[config.mk]
export PLATFORM = ihp-sg13g2
export DESIGN_NAME = seq_det_ctrl
export DESIGN_NICKNAME = d
export VERILOG_FILES = /design/src/rtl/seq_det_pkg.sv /design/src/rtl/seq_det_match.sv /design/src/rtl/seq_det_ctrl.sv
export SDC_FILE = /design/constraint.sdc
export NUM_CORES = 1
export LEC_CHECK = 0
export BUFFER_PORTS_ARGS = -buffer_cell sg13g2_buf_2
export CORE_MARGIN = 20
export CORE_UTILIZATION = 35
export DETAILED_ROUTE_END_ITERATION = 7
export HOLD_SLACK_MARGIN = 0.1
export REMOVE_ABC_BUFFERS = 1
export SYNTH_ARGS = -nofsm -noshare
export SYNTH_HDL_FRONTEND = slang
export SYNTH_SLANG_ARGS = --single-unit
[constraint.sdc]
create_clock -name clock_in -period 1.8 [get_ports clock_in]
set_input_delay 0.09 -clock clock_in [delete_from_list [all_inputs] [get_ports clock_in]]
set_output_delay 0.09 -clock clock_in [all_outputs]
set_load 0.03 [all_outputs]
[src/rtl/seq_det_pkg.sv]
// Shared types and constants for the serial pattern detector run controller.
// State encoding and the reset-time default pattern.
package seq_det_pkg;

  typedef enum logic [1:0] {
    IDLE  = 2'b00,
    READY = 2'b01,
    RUN   = 2'b10
  } state_e;

  // Alternating ...0101; the low PAT_W bits form the reset pattern.
  localparam logic [31:0] DEF_PAT = 32'h5555_5555;

endpackage

[src/rtl/seq_det_match.sv]
// Pattern matcher: history shift register, fill counter, compare.
// hit_out is the same-cycle match; match_out is its registered copy.
module seq_det_match #(
  parameter int PAT_W = 3
) (
  input  logic             clk,
  input  logic             rst_n,
  input  logic             clr_in,
  input  logic             shift_in,
  input  logic             bit_in,
  input  logic [PAT_W-1:0] pattern_in,
  output logic             hit_out,
  output logic             match_out
);
  import seq_det_pkg::*;

  localparam int FW = $clog2(PAT_W + 1);
  localparam logic [FW-1:0] FULL = FW'(PAT_W);

  logic [PAT_W-1:0] hist_q, hist_d;
  logic [FW-1:0]    fill_q, fill_d;
  logic             match_q, match_d;

  always_comb begin
    hist_d  = hist_q;
    fill_d  = fill_q;
    match_d = 1'b0;
    if (clr_in) begin
      hist_d = '0;
      fill_d = '0;
    end else if (shift_in) begin
      hist_d  = {hist_q[PAT_W-2:0], bit_in};
      fill_d  = (fill_q == FULL) ? fill_q : fill_q + FW'(1);
      // History is kept on a hit so overlapping matches are found.
      match_d = (hist_d == pattern_in) && (fill_d == FULL);
    end
  end

  always_ff @(posedge clk or negedge rst_n) begin
    if (!rst_n) begin
      hist_q  <= '0;
      fill_q  <= '0;
      match_q <= 1'b0;
    end else begin
      hist_q  <= hist_d;
      fill_q  <= fill_d;
      match_q <= match_d;
    end
  end

  assign hit_out   = match_d;
  assign match_out = match_q;

endmodule

[src/rtl/seq_det_ctrl.sv]
// Run controller for a programmable serial pattern detector.
// Optional sticky interrupt flag: define SEQ_DET_CTRL_IRQ_EN.
module seq_det_ctrl #(
  parameter int PAT_W = 3,
  parameter int CNT_W = 8,
  parameter int TO_W  = 16
) (
  input  logic             clock_in,
  input  logic             rst_n_in,
  input  logic             cfg_valid_in,
  output logic             cfg_ready_out,
  input  logic [PAT_W-1:0] cfg_pattern_in,
  input  logic [CNT_W-1:0] cfg_target_in,
  input  logic [TO_W-1:0]  cfg_timeout_in,
  input  logic             start_in,
  input  logic             abort_in,
  input  logic             data_valid_in,
  input  logic             data_in,
  output logic             busy_out,
  output logic             match_out,
  output logic             done_out,
  output logic             timeout_out,
`ifdef SEQ_DET_CTRL_IRQ_EN
  output logic             irq_out,
  input  logic             irq_clr_in,
`endif
  output logic [CNT_W-1:0] match_count_out
);
  import seq_det_pkg::*;

  localparam logic [CNT_W-1:0] CNT_MAX = '1;

  state_e           state_q, state_d;
  logic [PAT_W-1:0] pat_q, pat_d;
  logic [CNT_W-1:0] tgt_q, tgt_d;
  logic [TO_W-1:0]  to_q, to_d;
  logic [CNT_W-1:0] cnt_q, cnt_d;
  logic [TO_W-1:0]  tmr_q, tmr_d;
  logic             done_q, done_d;
  logic             tout_q, tout_d;
  logic             rdy_q, rdy_d;
  logic             busy_q, busy_d;
  logic             clr, shift, hit;
  logic [CNT_W:0]   cnt_inc;

  assign shift   = (state_q == RUN) && data_valid_in;
  assign cnt_inc = {1'b0, cnt_q} + (CNT_W+1)'(1);

  seq_det_match #(.PAT_W(PAT_W)) u_match (
    .clk        (clock_in),
    .rst_n      (rst_n_in),
    .clr_in     (clr),
    .shift_in   (shift),
    .bit_in     (data_in),
    .pattern_in (pat_q),
    .hit_out    (hit),
    .match_out  (match_out)
  );

  always_comb begin
    state_d = state_q;
    pat_d   = pat_q;
    tgt_d   = tgt_q;
    to_d    = to_q;
    cnt_d   = cnt_q;
    tmr_d   = tmr_q;
    done_d  = 1'b0;
    tout_d  = 1'b0;
    clr     = 1'b0;
    unique case (state_q)
      IDLE: begin
        if (cfg_valid_in) begin
          pat_d   = cfg_pattern_in;
          tgt_d   = cfg_target_in;
          to_d    = cfg_timeout_in;
          state_d = READY;
        end
      end
      READY: begin
        if (cfg_valid_in) begin
          pat_d = cfg_pattern_in;
          tgt_d = cfg_target_in;
          to_d  = cfg_timeout_in;
        end
        if (start_in) begin
          cnt_d   = '0;
          tmr_d   = '0;
          clr     = 1'b1;
          state_d = RUN;
        end
      end
      RUN: begin
        if (hit && cnt_q != CNT_MAX) cnt_d = cnt_q + CNT_W'(1);
        tmr_d = hit ? '0 : tmr_q + TO_W'(1);
        // abort > done > timeout; a pending match still counts.
        if (abort_in) begin
          state_d = READY;
        end else if (hit && tgt_q != '0 &&
                     cnt_inc == {1'b0, tgt_q}) begin
          done_d  = 1'b1;
          state_d = READY;
        end else if (!hit && to_q != '0 &&
                     tmr_q == to_q - TO_W'(1)) begin
          tout_d  = 1'b1;
          state_d = READY;
        end
      end
      default: state_d = IDLE;
    endcase
    rdy_d  = (state_d != RUN);
    busy_d = (state_d == RUN);
  end

  always_ff @(posedge clock_in or negedge rst_n_in) begin
    if (!rst_n_in) begin
      state_q <= IDLE;
      pat_q   <= DEF_PAT[PAT_W-1:0];
      tgt_q   <= '0;
      to_q    <= '0;
      cnt_q   <= '0;
      tmr_q   <= '0;
      done_q  <= 1'b0;
      tout_q  <= 1'b0;
      rdy_q   <= 1'b1;
      busy_q  <= 1'b0;
    end else begin
      state_q <= state_d;
      pat_q   <= pat_d;
      tgt_q   <= tgt_d;
      to_q    <= to_d;
      cnt_q   <= cnt_d;
      tmr_q   <= tmr_d;
      done_q  <= done_d;
      tout_q  <= tout_d;
      rdy_q   <= rdy_d;
      busy_q  <= busy_d;
    end
  end

  assign cfg_ready_out   = rdy_q;
  assign busy_out        = busy_q;
  assign done_out        = done_q;
  assign timeout_out     = tout_q;
  assign match_count_out = cnt_q;

`ifdef SEQ_DET_CTRL_IRQ_EN
  logic irq_q, irq_d;

  always_comb begin
    irq_d = irq_q;
    if (irq_clr_in) irq_d = 1'b0;
    if (done_d || tout_d) irq_d = 1'b1;
  end

  always_ff @(posedge clock_in or negedge rst_n_in) begin
    if (!rst_n_in) irq_q <= 1'b0;
    else           irq_q <= irq_d;
  end

  assign irq_out = irq_q;
`endif

endmodule
# Yosys cells after proc, flatten, opt, wreduce, memory -nomap -nowiden
# Cells that the tools add are included.
totals:
  output_inout_bits: 13
  inputBits: 34
  word_cells: 75
  register_bits: 62
op_classes:
  muxes: 28
  n_addsub: 5
  eq_ne: 12
  reduce_logical: 17
op_table:
  columns: ["op", "n"]
  rows:
  - ["two-way mux 16 bit", 2]
  - ["one-hot mux 16 bit (2 select lines)", 1]
  - ["two-way mux 2 bit", 10]
  - ["adder 16 x 1 -> 16 bit (second input constant)", 1]
  - ["equality test 16 bit", 1]
  - ["two-way mux 8 bit", 2]
  - ["one-hot mux 8 bit (2 select lines)", 1]
  - ["nonzero test 16 bit", 1]
  - ["subtractor 16 x 1 -> 16 bit (second input constant)", 1]
  - ["two-way mux 1 bit", 11]
  - ["adder 8 x 1 -> 9 bit (second input constant)", 1]
  - ["equality test 9 x 8 -> 1 bit", 1]
  - ["adder 8 x 1 -> 8 bit (second input constant)", 1]
  - ["equality test 2 bit (second input constant)", 4]
  - ["inequality test 8 bit (second input constant)", 1]
  - ["nonzero test 8 bit", 1]
  - ["logical AND 1 bit", 7]
  - ["one-hot mux 2 bit (3 select lines)", 1]
  - ["inequality test 2 bit (second input constant)", 2]
  - ["AND reduction 2 bit", 2]
  - ["nonzero test 2 bit", 2]
  - ["equality test 3 bit", 1]
  - ["AND reduction 3 bit", 1]
  - ["adder 2 x 1 -> 2 bit (second input constant)", 1]
  - ["other kinds (5)", 5]

# Logic depth before layout (Yosys ltp)
# Gate-level depths: netlist of the first run.
logic_depth:
  word_depth: 14
  ltp_mapped: 10
  depth_no_buf: 7

# Hierarchy
# A second synthesis of the first run with hierarchy kept.
hier_totals:
  cells_unflattened: 370
  area_unflattened_um2: 6197.8
modules_own_cells:
  columns: ["module", "area_each_um2", "seq_area_each_um2", "cells_per_inst", "n_inst"]
  rows:
  - ["seq_det_ctrl", 5778.7, 2743.4, 348, 1]
  - ["seq_det_match", 419.1, 244.9, 22, 1]

# Worst setup path after synthesis of the first run
# Ideal clock, no wire load.
synth_path:
  path_kind: "register to register"
  from: "register cnt_q[2] (netlist: match_count_out[2])"
  to: "register cnt_q[4] (netlist: match_count_out[4])"
  arrival_time_ps: 1256
  setup_ps: 117
  period_less_slack_ps: 1374
  slack_ps: 426
  n_path_buf: 4
  required_time_ps: 1683
  stages_incl_launch_ff: 11
  path_cell_list: "dfrbpq_1 buf_2 nand4_1 buf_2 or3_1 nand3_1 buf_4 and2_1 buf_4 a21o_1 a21o_1"
synth_via:
  elab_chain_len: 4
  word_cells_on_any_way: 7
  cone_classes: "add/sub: 1; eq/ne: 2; mux: 2; reduce/logical: 2"
synth_lines:
  columns: ["element", "line_no", "source"]
  rows:
  - ["start, declared", "seq_det_ctrl.sv:37", "logic [CNT_W-1:0] cnt_q, cnt_d;"]
  - ["start signal, assigned", "seq_det_ctrl.sv:131", "cnt_q <= cnt_d;"]
  - ["parallel branches: the longest is 4 deep, another holds adder 8 x 1 -> 8 bit", null, null]
# Parallel ways; which one is timed is not known. The select of a mux whose other input is x is not followed.
# A chain may end at the register's enable or synchronous reset.

# Worst setup path after layout of the first run
layout_path:
  from: "register to_q[0]"
  to: "register busy_q (netlist: busy_out)"
layout_via:
  elab_chain_len: 8
  word_cells_on_any_way: 10
  cone_classes: "add/sub: 1; eq/ne: 2; mux: 4; reduce/logical: 3"
layout_lines:
  columns: ["element", "line_no", "source"]
  rows:
  - ["start, declared", "seq_det_ctrl.sv:36", "logic [TO_W-1:0] to_q, to_d;"]
  - ["start signal, assigned", "seq_det_ctrl.sv:130", "to_q <= to_d;"]
  - ["subtractor 16 x 1 -> 16 bit or nonzero test 16 bit (tied branches)", "seq_det_ctrl.sv:103, seq_det_ctrl.sv:102", null]
  - ["equality test 16 bit or logical AND 1 bit (tied branches)", "seq_det_ctrl.sv:103, seq_det_ctrl.sv:102", null]
  - ["logical AND 1 bit *", "seq_det_ctrl.sv:102", "end else if (!hit && to_q != '0 &&"]
  - ["two-way mux 2 bit *", "seq_det_ctrl.sv:102", null]
  - ["two-way mux 2 bit *", "seq_det_ctrl.sv:98", "end else if (hit && tgt_q != '0 &&"]
  - ["two-way mux 2 bit *", "seq_det_ctrl.sv:96", "if (abort_in) begin"]
  - ["one-hot mux 2 bit (3 select lines) *", "seq_det_ctrl.sv:70", "unique case (state_q)"]
  - ["equality test 2 bit *", "seq_det_ctrl.sv:111", "busy_d = (state_d == RUN);"]
  - ["net busy_d", "seq_det_ctrl.sv:42", "logic busy_q, busy_d;"]
  - ["end signal, assigned", "seq_det_ctrl.sv:136", "busy_q <= busy_d;"]
  - ["end, declared", "seq_det_ctrl.sv:42", null]
# The timed path passes the listed nets; every way through them passes the cells marked *.

==> results of run 1 <==
worst paths after layout:
kind / startpoint / endpoint / slack, ps / cells after the start
worst max-delay path: to_q[0] / busy_out / 160 / 6
worst min-delay path: start_in / u_match.fill_q[0] / 120 / 4
worst max register to register: to_q[0] / busy_out / 160 / 6
worst min register to register: pat_q[0] / pat_q[0] / 320 / 2
max in group asynchronous: rst_n_in / tgt_q[6] / 880 / 4
min in group asynchronous: rst_n_in / tmr_q[1] / 340 / 2
sequential cells by signal, indices dropped and copies added (netlist names), 2 cells and up:
register / flops
tmr_q: 16
pat_q: 3
u_match.fill_q: 2
tgt_q: 8
u_match.hist_q: 2
match_count_out: 8
to_q: 16
report_power, final:
group          internal (uW)  switching [uW]
logic                    542             552
clock network            674             396
registers               2270             240
stage by stage:
step	cells	setup slack [ps]	hold WS [ps]	total power (uW)	area, um2
CTS	503	148	101	4700	7870
detailed placement	450	159	225	3570	6920
floorplan	377	42.2	151	3240	6310
global route	503	70.7	104	4910	7870
finish	503	157	119	4670	7870
global placement	450	171	225	3530	6920
timing repair:
| item | 4_1_cts | 5_1_grt |
|---|---|---|
| endpoints found under the hold margin | 39 | 0 |
| gates resized for setup | 0 | 0 |
| endpoints found under the setup margin | 0 | 0 |
| hold buffers | 33 | 0 |
cell families after synthesis:
| logic type | count (synthesis) | synth area share |
|---|---|---|
| buf+inv | 51 | 0.0659 |
| compound gates | 87 | 0.131 |
| xor+xnor | 21 | 0.0459 |
| flops | 61 | 0.450 |
| simple gates | 165 | 0.240 |
| mux | 24 | 0.0664 |
per-layer routing:
layer / track usage / wire length (um) / share of wire
Metal2: 0.150 / 7080 / 0.56
Metal3: 0.0819 / 5280 / 0.42
Metal4: 0.000433 / 332 / 0.026
Metal5: 0 / 0 / 0
placed cells by master (no fill, tap or decap), drive strengths merged:
master	count
nor2b	16
nand2b	7
dlygate4sd3	33
or3	3
mux2	24
or2	5
nor4	14
buf	90
and2	3
a21o	6
a221oi	7
a21oi	23
and4	4
dfrbpq	61
nand4	6
nor3	12
nor2	32
xnor2	12
or4	2
nand3b	9
a22oi	10
inv	22
and3	6
xor2	9
nand2	29
nand3	17
o21ai	41
critical path, cell delays in order, from the launching register on:
cell and delay (ps):
sg13g2_dfrbpq_1 240, sg13g2_nor4_2 300, sg13g2_and3_1 300, sg13g2_mux2_2 220, sg13g2_a22oi_1 170, sg13g2_and3_1 180
sg13g2_a221oi_1 100
area by class of cell:
| cell class | count | area (um2) |
|---|---|---|
| fillers | 1127 | 10300 |
| multi-input cells | 297 | 3210 |
| flip-flops and latches | 61 | 2990 |
| repair buffers | 106 | 1160 |
| clock buffers | 17 | 392 |
| inverters | 19 | 105 |
| clock inverters | 3 | 16.3 |
==> results summary, run 1 <==
The final reports fail on max-fanout violations. Setup violations remaining at the end of the flow were counted as 0. The overall fraction of global-route tracks in use is 0.0560.

The measured slew at the worst slew-check pin came out at 488 ps. The global placement routability congestion is roughly 0.48. After synthesis the cells add up to between 6000 and 7000 um2.

The number of max-slew violations in the final report is 0. The worst-path maximum fanout came out at 7. The overall via count from detail_route came out at 3,134. The floorplan row count came out at 35. The global-route wire length before repair is 20.0 mm. The ratio of cells with drive above 1 in the final layout is 0.157. The sequential cell area fraction in the yosys report is 0.450. The number of maximum-capacitance violations is 0. STA classifies the critical path startpoint as a flop. The total number of H-tree levels is 4. The fraction of the cycle the final worst path needs came out at 0.913.

The mean number of vias per cell is a little over 6. The final core utilization is 0.433. Setup repair after global routing left no endpoint under its margin. Among all flip-flop cells after synthesis, the most frequent one is sg13g2_dfrbpq_1. The starting DRC count in detailed routing is about 140. The post-CTS setup repair buffer count came out at 0.

The synthesized design contains 61 register bits. The number of buffers added on ports came out at 46. The per-instance average area after synthesis came out at 16.2 um2.

The clock insertion delay at the later pin of the skew report came out at 330 ps. The max-fanout violation count is 1. The flow ran to the end, but the final reports show violations.

The static leakage power came out at 0.684 uW. The total count of hold-check failures in the final report came out at 0. The design received a total of 0 well taps at floorplan.

The instance count of the mapped netlist came out at 409. The total overflow left after global routing is 0. The initial antenna violation count is 0. The die is 178 um tall. The net count of the finished layout is 536. The area enclosed by the die boundary came out at 31,600 um2.

The routed length per instance came out at between 20 and 30 um. The critical path is of the flop to flop type. Clock tree synthesis inserted a total of 17 buffers.

0 antenna diodes ended up in the layout. The clock slew at the register clock pins of the worst setup and hold paths is ~30 ps. STA puts the critical path data required time at between 1500 and 2000 ps. The number of clock sinks seen by CTS came out at 61. The worst setup path is captured at a flop. The number of warnings issued by yosys is 1. Clock tree synthesis selected as its root buffer the cell sg13g2_buf_4.

The number of antenna-violating nets in the routed design came out at 0. The worst-case headroom to the max-slew limit came out at 0.806. The TritonCTS clock tree is done. The wire length reported by the detailed router came out at 12.7 mm. In this run the deepest clock path goes through 2 buffers.

The data arrival time of the critical path came out at 1830 ps. The clock period could shrink to between 1500 and 2000 ps. For this design the ratio of total power to cell area is 594 nW/um2. The initial standard-cell utilization of the core is 0.365.

The first detailed-routing pass ran for 4 iterations. Of all cell types, the one taking the most synthesized area is sg13g2_dfrbpq_1. Entering global routing, the biggest net connects 17 pins.

The number of global-route vias before repair came out at 3,121. The die width is 178 um. In this run the worst hold path is classified as input pin to flop. The standard cell core area came out at roughly 18,000 um2. The synthesized netlist contains 37 unique library cells. The peak supply drop came out at 7.96 mV. The number of placed I/O pins came out at 47.

Yosys instantiated no cell more often than sg13g2_dfrbpq_1. The worst clock skew is between 5 and 6 ps. Relative to the synthesized area, the layout overhead comes to 18.6%.

The post-detailed-placement half-perimeter wirelength came out at 9.63 mm. After detailed routing, the number of remaining DRC violations is 0. The achievable clock frequency is 609 MHz. The fraction of post-synthesis cell area in the top cell type by area is 0.450.

Sorting the synthesized cells by area gives the leading types as sg13g2_dfrbpq_1 (45%), sg13g2_mux2_1 (5.7%), sg13g2_o21ai_1 (5.6%). Ranked by instance count, the synthesized netlist is headed by sg13g2_dfrbpq_1 (61), sg13g2_o21ai_1 (41), sg13g2_nor2_1 (32). The summed negative setup slack over all endpoints came out at 0 ps.
Power figures use the tool's default switching activity.
==> run 2: changes to the inputs <==
--- a/config.mk
+++ b/config.mk
@@ -8,6 +8,7 @@
 export BUFFER_PORTS_ARGS = -buffer_cell sg13g2_buf_2
 export CORE_MARGIN = 20
 export CORE_UTILIZATION = 35
+export CTS_BUF_LIST = sg13g2_buf_8
 export DETAILED_ROUTE_END_ITERATION = 7
 export HOLD_SLACK_MARGIN = 0.1
 export REMOVE_ABC_BUFFERS = 1
==> results summary, run 2 (synthesis gave the netlist of run 1 again) <==
The final routed DRC violation total came out at 0 (unchanged). The total number of H-tree levels came out at 4 (unchanged). The clock insertion delay at the later pin of the skew report came out at 230 ps (-100 ps). The ratio of cells with drive above 1 in the final layout came out at 0.158 (+0.00126). The number of buffers added on ports was 46 (unchanged).

The starting DRC count in detailed routing is 135 (-4.3%). The wire length on Metal3 is 5.27 mm (-0.21%). Setup repair after global routing left no endpoint under its margin. The worst-case headroom to the max-slew limit is 0.803 (-0.00234). The setup path with the least slack is of type flop to flop. The root buffer cell is sg13g2_buf_8. The required arrival time at the worst endpoint is 1880 ps (-110 ps). The first-pass detailed-route iteration total came out at 4 (unchanged). Leaving out fill and tap cells, the most frequent cell in the layout is sg13g2_dfrbpq_1. The wire length reported by the detailed router came out at 12.7 mm (-0.22%). The total length of routed Metal4 wires came out at 282 um (-15%). The fraction of the cycle the final worst path needs is 0.909 (-0.00388). The floorplan row count came out at 35 (unchanged). The area enclosed by the die boundary came out at 31,600 um2 (unchanged). The largest registers in the layout are tmr_q (16), to_q (16). The pin count of the biggest net entering global routing is 17 (unchanged).

The post-detailed-placement half-perimeter wirelength is 9.63 mm (unchanged). The Metal4 demand-to-capacity share in global routing is 0.000433 (unchanged). The synthesis-to-finish area growth is 17.7%.

The post-placement cell area is 6920 um2 (unchanged). STA classifies the critical path startpoint as a flop. The overall fraction of global-route tracks in use was 0.0558 (-0.000221). The vertical extent of the die is 178 um (unchanged). The post-CTS setup repair buffer count came out at 0 (unchanged).

The number of global-route vias before repair was 3,102 (-0.61%). The total routed wire length on the Metal2 layer is 7.08 mm (about the same). The worst-path maximum fanout came out at 7 (unchanged).

The number of clock sinks seen by CTS came to 61 (unchanged). The standard cell core area came to 18,200 um2 (unchanged). The routing usage on Metal2 came out at 0.149 (-0.000722).

The global placement routability congestion came out at 0.476 (unchanged). The initial antenna violation count was 0 (unchanged). The clock slew at the register clock pins of the worst setup and hold paths was 30 ps (about the same). The peak supply drop came out at 7.91 mV (-0.63%). The maximum cell stage delay along the critical path is 290 ps (about the same). The worst clock skew is 5.28 ps (+0.216 ps). The post-cts resize count is 0 (unchanged).

The antenna diode count was 0 (unchanged). STA classifies the critical path endpoint as a flop. The most crowded layer after global routing is Metal2. The number of antenna-violating nets in the routed design came to 0 (unchanged). The final core utilization is 0.430 (-0.00310).

The measured slew at the worst slew-check pin is 493 ps (+5.86 ps). In the layout the commonest cells are sg13g2_dfrbpq_1 (61), sg13g2_buf_2 (48), sg13g2_o21ai_1 (41). The number of maximum-capacitance violations is 0 (unchanged). The total grt overflow came out at 0 (unchanged). The die width came out at 178 um (unchanged).

The final critical-path setup slack came out at 164 ps (+6.98 ps). The post-placement setup slack came out at 159 ps (unchanged). TritonCTS built the clock tree.

The global-route wire length before repair came out at 19.9 mm (-0.61%). The achievable clock frequency was 611 MHz (+0.43%). The worst hold-check slack was 152 ps (+33.0 ps).

The initial standard-cell utilization of the core was 0.365 (unchanged). Among all stages on the critical path, the largest delay is contributed by sg13g2_nor4_2. The routed length per instance is 25.4 um (+0.58%). The mean number of vias per cell is 6.30 (+1.1%). The number of placed I/O pins came out at 47 (unchanged). The final design area excluding fillers was 7810 um2 (-0.71%). The count of final setup violators came out at 0 (unchanged). The most numerous cell type found on the critical path is sg13g2_and3_1.

The final reports fail on max-fanout violations. The number of max-slew violations in the final report is 0 (unchanged). The total CTS buffers came to 17 (unchanged). The path class of the tightest hold or removal check is input pin to flop.

The static leakage power is 0.687 uW (+0.40%). The shortest clock period the worst path allows after layout came out at 1640 ps (-6.98 ps). The power density over the cells is 598 nW/um2 (+0.79%).

The hold buffer count at CTS is 29 (-12%). The total count of hold-check failures in the final report is 0 (unchanged). The signal on the critical path passes through nor4_2, and3_1, mux2_2, a22oi_1, and3_1, a221oi_1. The flow ran to the end, but the final reports show violations. The Metal3 global-route usage is 0.0817 (-0.000222). The data arrival time of the critical path is 1720 ps (-110 ps).

The number of buffers on the longest clock path is 2 (unchanged). The number of nets in the final layout was 532 (-0.75%). The summed negative setup slack over all endpoints is 0 ps (unchanged). The overall via count from detail_route came out at 3,142 (+0.26%).

The max-fanout violation count was 1 (unchanged). The well tap count came to 0 (unchanged).
run 2: changes by cell type in the layout (fill, tap and decap cells not counted):
cell / previous run / this run
sg13g2_dlygate4sd3_1: 33 / 29
sg13g2_buf_4: 1 / 0
sg13g2_buf_8: 16 / 17
run 2: worst paths after layout:
| kind | startpoint | to | cells past startpoint | slack, ps |
|---|---|---|---|---|
| hold / removal | data_in | u_match.hist_q[0] | 4 | 150 |
| hold reg to reg | pat_q[0] | pat_q[0] | 2 | 320 |
| setup / recovery | to_q[0] | busy_out | 6 | 160 |
| max in group asynchronous | rst_n_in | tgt_q[6] | 4 | 760 |
| min in group asynchronous | rst_n_in | tmr_q[1] | 2 | 460 |
| setup reg to reg | to_q[0] | busy_out | 6 | 160 |
run 2: layout make-up:
| cell class | instances | area, um2 |
|---|---|---|
| clock inverters | 3 | 16.3 |
| repair buffers | 102 | 1090 |
| inverters | 19 | 105 |
| fillers | 1130 | 10300 |
| flip-flops and latches | 61 | 2990 |
| multi-input cells | 297 | 3210 |
| clock buffers | 17 | 401 |
run 2: metrics by stage:
stage | total power (uW) | std cells
after global placement | 3530 | 450
after floorplan | 3240 | 377
after global routing | 4910 | 499
after detailed placement | 3570 | 450
after CTS | 4710 | 499
final | 4670 | 499
run 2: layer usage:
metal	share of wire	vias to the layer above
Metal5	0.0027	-
Metal3	0.42	59
Metal1	-	1668
Metal4	0.022	2
Metal2	0.56	1413
run 2: worst max-delay path, delay by kind of cell (launching register included):
family / cells / cell delay, ps
AOI/OAI and AO/OA: 2 / 270
and+or+nand+nor: 3 / 760
DFF: 1 / 230
muxes: 1 / 220
run 2: where the power goes:
part	internal, uW	switching [uW]
registers	2270	241
clock network	690	396
logic	527	551
==> run 3: changes to the inputs <==
--- a/config.mk
+++ b/config.mk
@@ -6,7 +6,6 @@
 export NUM_CORES = 1
 export LEC_CHECK = 0
 export BUFFER_PORTS_ARGS = -buffer_cell sg13g2_buf_2
-export CORE_MARGIN = 20
 export CORE_UTILIZATION = 35
 export CTS_BUF_LIST = sg13g2_buf_8
 export DETAILED_ROUTE_END_ITERATION = 7
==> results summary, run 3 (synthesis gave the netlist of run 1 again) <==
The ratio of cells with drive above 1 in the final layout came out at 0.158 (-0.000632). The initial antenna violation count is 0 (unchanged). The number of global-route vias before repair is 3,262 (+5.2%).

The mean number of vias per cell is 6.29 (about the same). The achievable clock frequency came to 667 MHz (+9.2%). The summed negative setup slack over all endpoints came out at 0 ps (unchanged). The clock insertion delay at the later pin of the skew report is 220 ps (about the same). The starting DRC count in detailed routing is 108 (-20%). The total power draw came to 4680 uW (+0.14%). The number of clock sinks seen by CTS came out at 61 (unchanged). The multi-input gate area in the final layout came out at 3210 um2 (unchanged). The floorplan row count is 36 (+2.9%). The standard cell core area came out at 18,700 um2 (+2.9%). The number of max-slew violations in the final report came out at 0 (unchanged). The number of buffers on the longest clock path was 2 (unchanged).

The total of fill cells in the finished design came out at 1,161 (+2.7%). The critical path in this run is classified as flop to flop. The power density over the cells came out at 599 nW/um2 (about the same). The final design area excluding fillers is 7820 um2 (about the same).

The well tap count came out at 0 (unchanged). The worst hold-check slack is 114 ps (-37.4 ps). The flow ran to the end, but the final reports show violations.

The antenna diode count came out at 0 (unchanged). The worst-case headroom to the max-slew limit came to 0.856 (+0.0526). The post-placement cell area came out at 6940 um2 (+0.31%). TritonCTS built the clock tree.

The total count of hold-check failures in the final report is 0 (unchanged). The vertical extent of the die came out at 173 um (-2.8%). The post-detailed-placement half-perimeter wirelength is 9.84 mm (+2.2%).

The static leakage power came to 0.720 uW (+4.8%). Leaving out fill and tap cells, the most frequent cells in the layout are sg13g2_dfrbpq_1 (61), sg13g2_buf_2 (48), sg13g2_o21ai_1 (41). The cell sitting at the root of the clock tree is a sg13g2_buf_8. The largest registers in the layout are tmr_q (16), to_q (16). The post-CTS setup repair buffer count is 0 (unchanged). The total number of H-tree levels is 4 (unchanged). The pin count of the biggest net entering global routing was 17 (unchanged). The max-fanout violation count is 1 (unchanged).

The global placement routability congestion came out at 0.466 (-2.2%). The overall fraction of global-route tracks in use is 0.0592 (+0.00343). The total CTS buffers is 17 (unchanged). The worst-path maximum fanout is 7 (unchanged).

The global-route wire length before repair is 19.9 mm (+0.15%). The checks that failed: max-fanout violations. The initial standard-cell utilization of the core was 0.355 (-0.0102). The number of instances in the placed design came out at 453 (+0.67%). The synthesis-to-finish area growth came out at 17.8% (about the same).

The worst min-delay path category is input pin to async pin. The peak supply drop is 6.36 mV (-20%). The wire length reported by the detailed router came out at 12.6 mm (-0.62%). The routed length per instance is 25.1 um (-1.0%). The first-pass detailed-route iteration total is 6 (+2). The shortest clock period the worst path allows after layout is 1500 ps (-138 ps). The number of placed I/O pins was 47 (unchanged). The count of final setup violators is 0 (unchanged).

The register area came out at 2990 um2 (unchanged). The filler-free cell count of the finished design is 501 (+0.40%). The overall via count from detail_route came out at 3,153 (+0.35%).

The type of origin of the critical path is a flop. The number of buffers added on ports was 46 (unchanged). The data arrival time of the critical path came out at 1580 ps (-140 ps). The number of nets in the final layout came to 534 (+0.38%). The fraction of the cycle the final worst path needs is 0.832 (-0.0766). The die width came out at 173 um (-2.8%). The area enclosed by the die boundary came to 29,800 um2 (-5.5%).

The number of maximum-capacitance violations is 0 (unchanged). The library cell used most frequently in the layout, excluding fill and tap cells, is sg13g2_dfrbpq_1. The final routed DRC violation total came out at 0 (unchanged). The number of antenna-violating nets in the routed design is 0 (unchanged).

The nature of the critical path endpoint is a flop. The clock slew at the register clock pins of the worst setup and hold paths came out at 30 ps (about the same). Setup repair after global routing left no endpoint under its margin.

The worst clock skew was 3.47 ps (-1.81 ps). The total grt overflow is 0 (unchanged). The required arrival time at the worst endpoint came out at 1880 ps (about the same). The measured slew at the worst slew-check pin came out at 361 ps (-132 ps).
[run 3: changes by cell type in the layout (fill, tap and decap cells not counted)]
cell / before / now
sg13g2_buf_1: 25 / 28
sg13g2_dlygate4sd3_1: 29 / 28
[run 3: layout make-up]
cell class,count,area share
repair buffers,104,0.140
inverters,19,0.0135
flip-flops and latches,61,0.382
clock buffers,17,0.0513
multi-input cells,297,0.411
clock inverters,3,0.00209
[run 3: stage by stage]
step                      worst slack (ps)   util
final                                  302  0.419
after global routing                   137  0.419
after CTS                              295  0.419
after detailed placement               299  0.372
after global placement                 345  0.372
after floorplan                       42.2      -
[run 3: path summary, 6_finish.rpt]
check / to / slack, ps / cells after the start / from
max in group asynchronous: tgt_q[1] / 1120 / 3 / rst_n_in
hold / removal: to_q[1] / 110 / 1 / rst_n_in
min in group clock_in: u_match.hist_q[0] / 150 / 4 / data_in
setup / recovery: busy_out / 300 / 6 / to_q[0]
setup reg to reg: busy_out / 300 / 6 / to_q[0]
hold reg to reg: tmr_q[9] / 300 / 1 / tmr_q[9]
[run 3: critical path: stages, from the launching register on]
cell             delay (ps)
sg13g2_dfrbpq_1         230
sg13g2_nor4_2           270
sg13g2_and3_1           260
sg13g2_mux2_2           210
sg13g2_a22oi_1          140
sg13g2_and3_1           170
sg13g2_a221oi_1          80
[run 3: what timing repair did]
item                      in CTS  in global routing
hold endpoints to repair      28                  0
resized for setup              0                  0
hold buffers                  28                  0
[run 3: layer usage]
metal,share of wire,track usage,wire [um],up-vias
Metal4,0.026,0,331,4
Metal5,0.0017,0,21,-
Metal3,0.42,0.0912,5220,63
Metal2,0.56,0.152,7010,1420
Metal1,-,-,-,1666
[run 3: power breakdown]
part | internal [uW] | switching (uW)
sequential | 2270 | 252
combinational | 527 | 557
clock | 690 | 385
total | 3490 | 1190
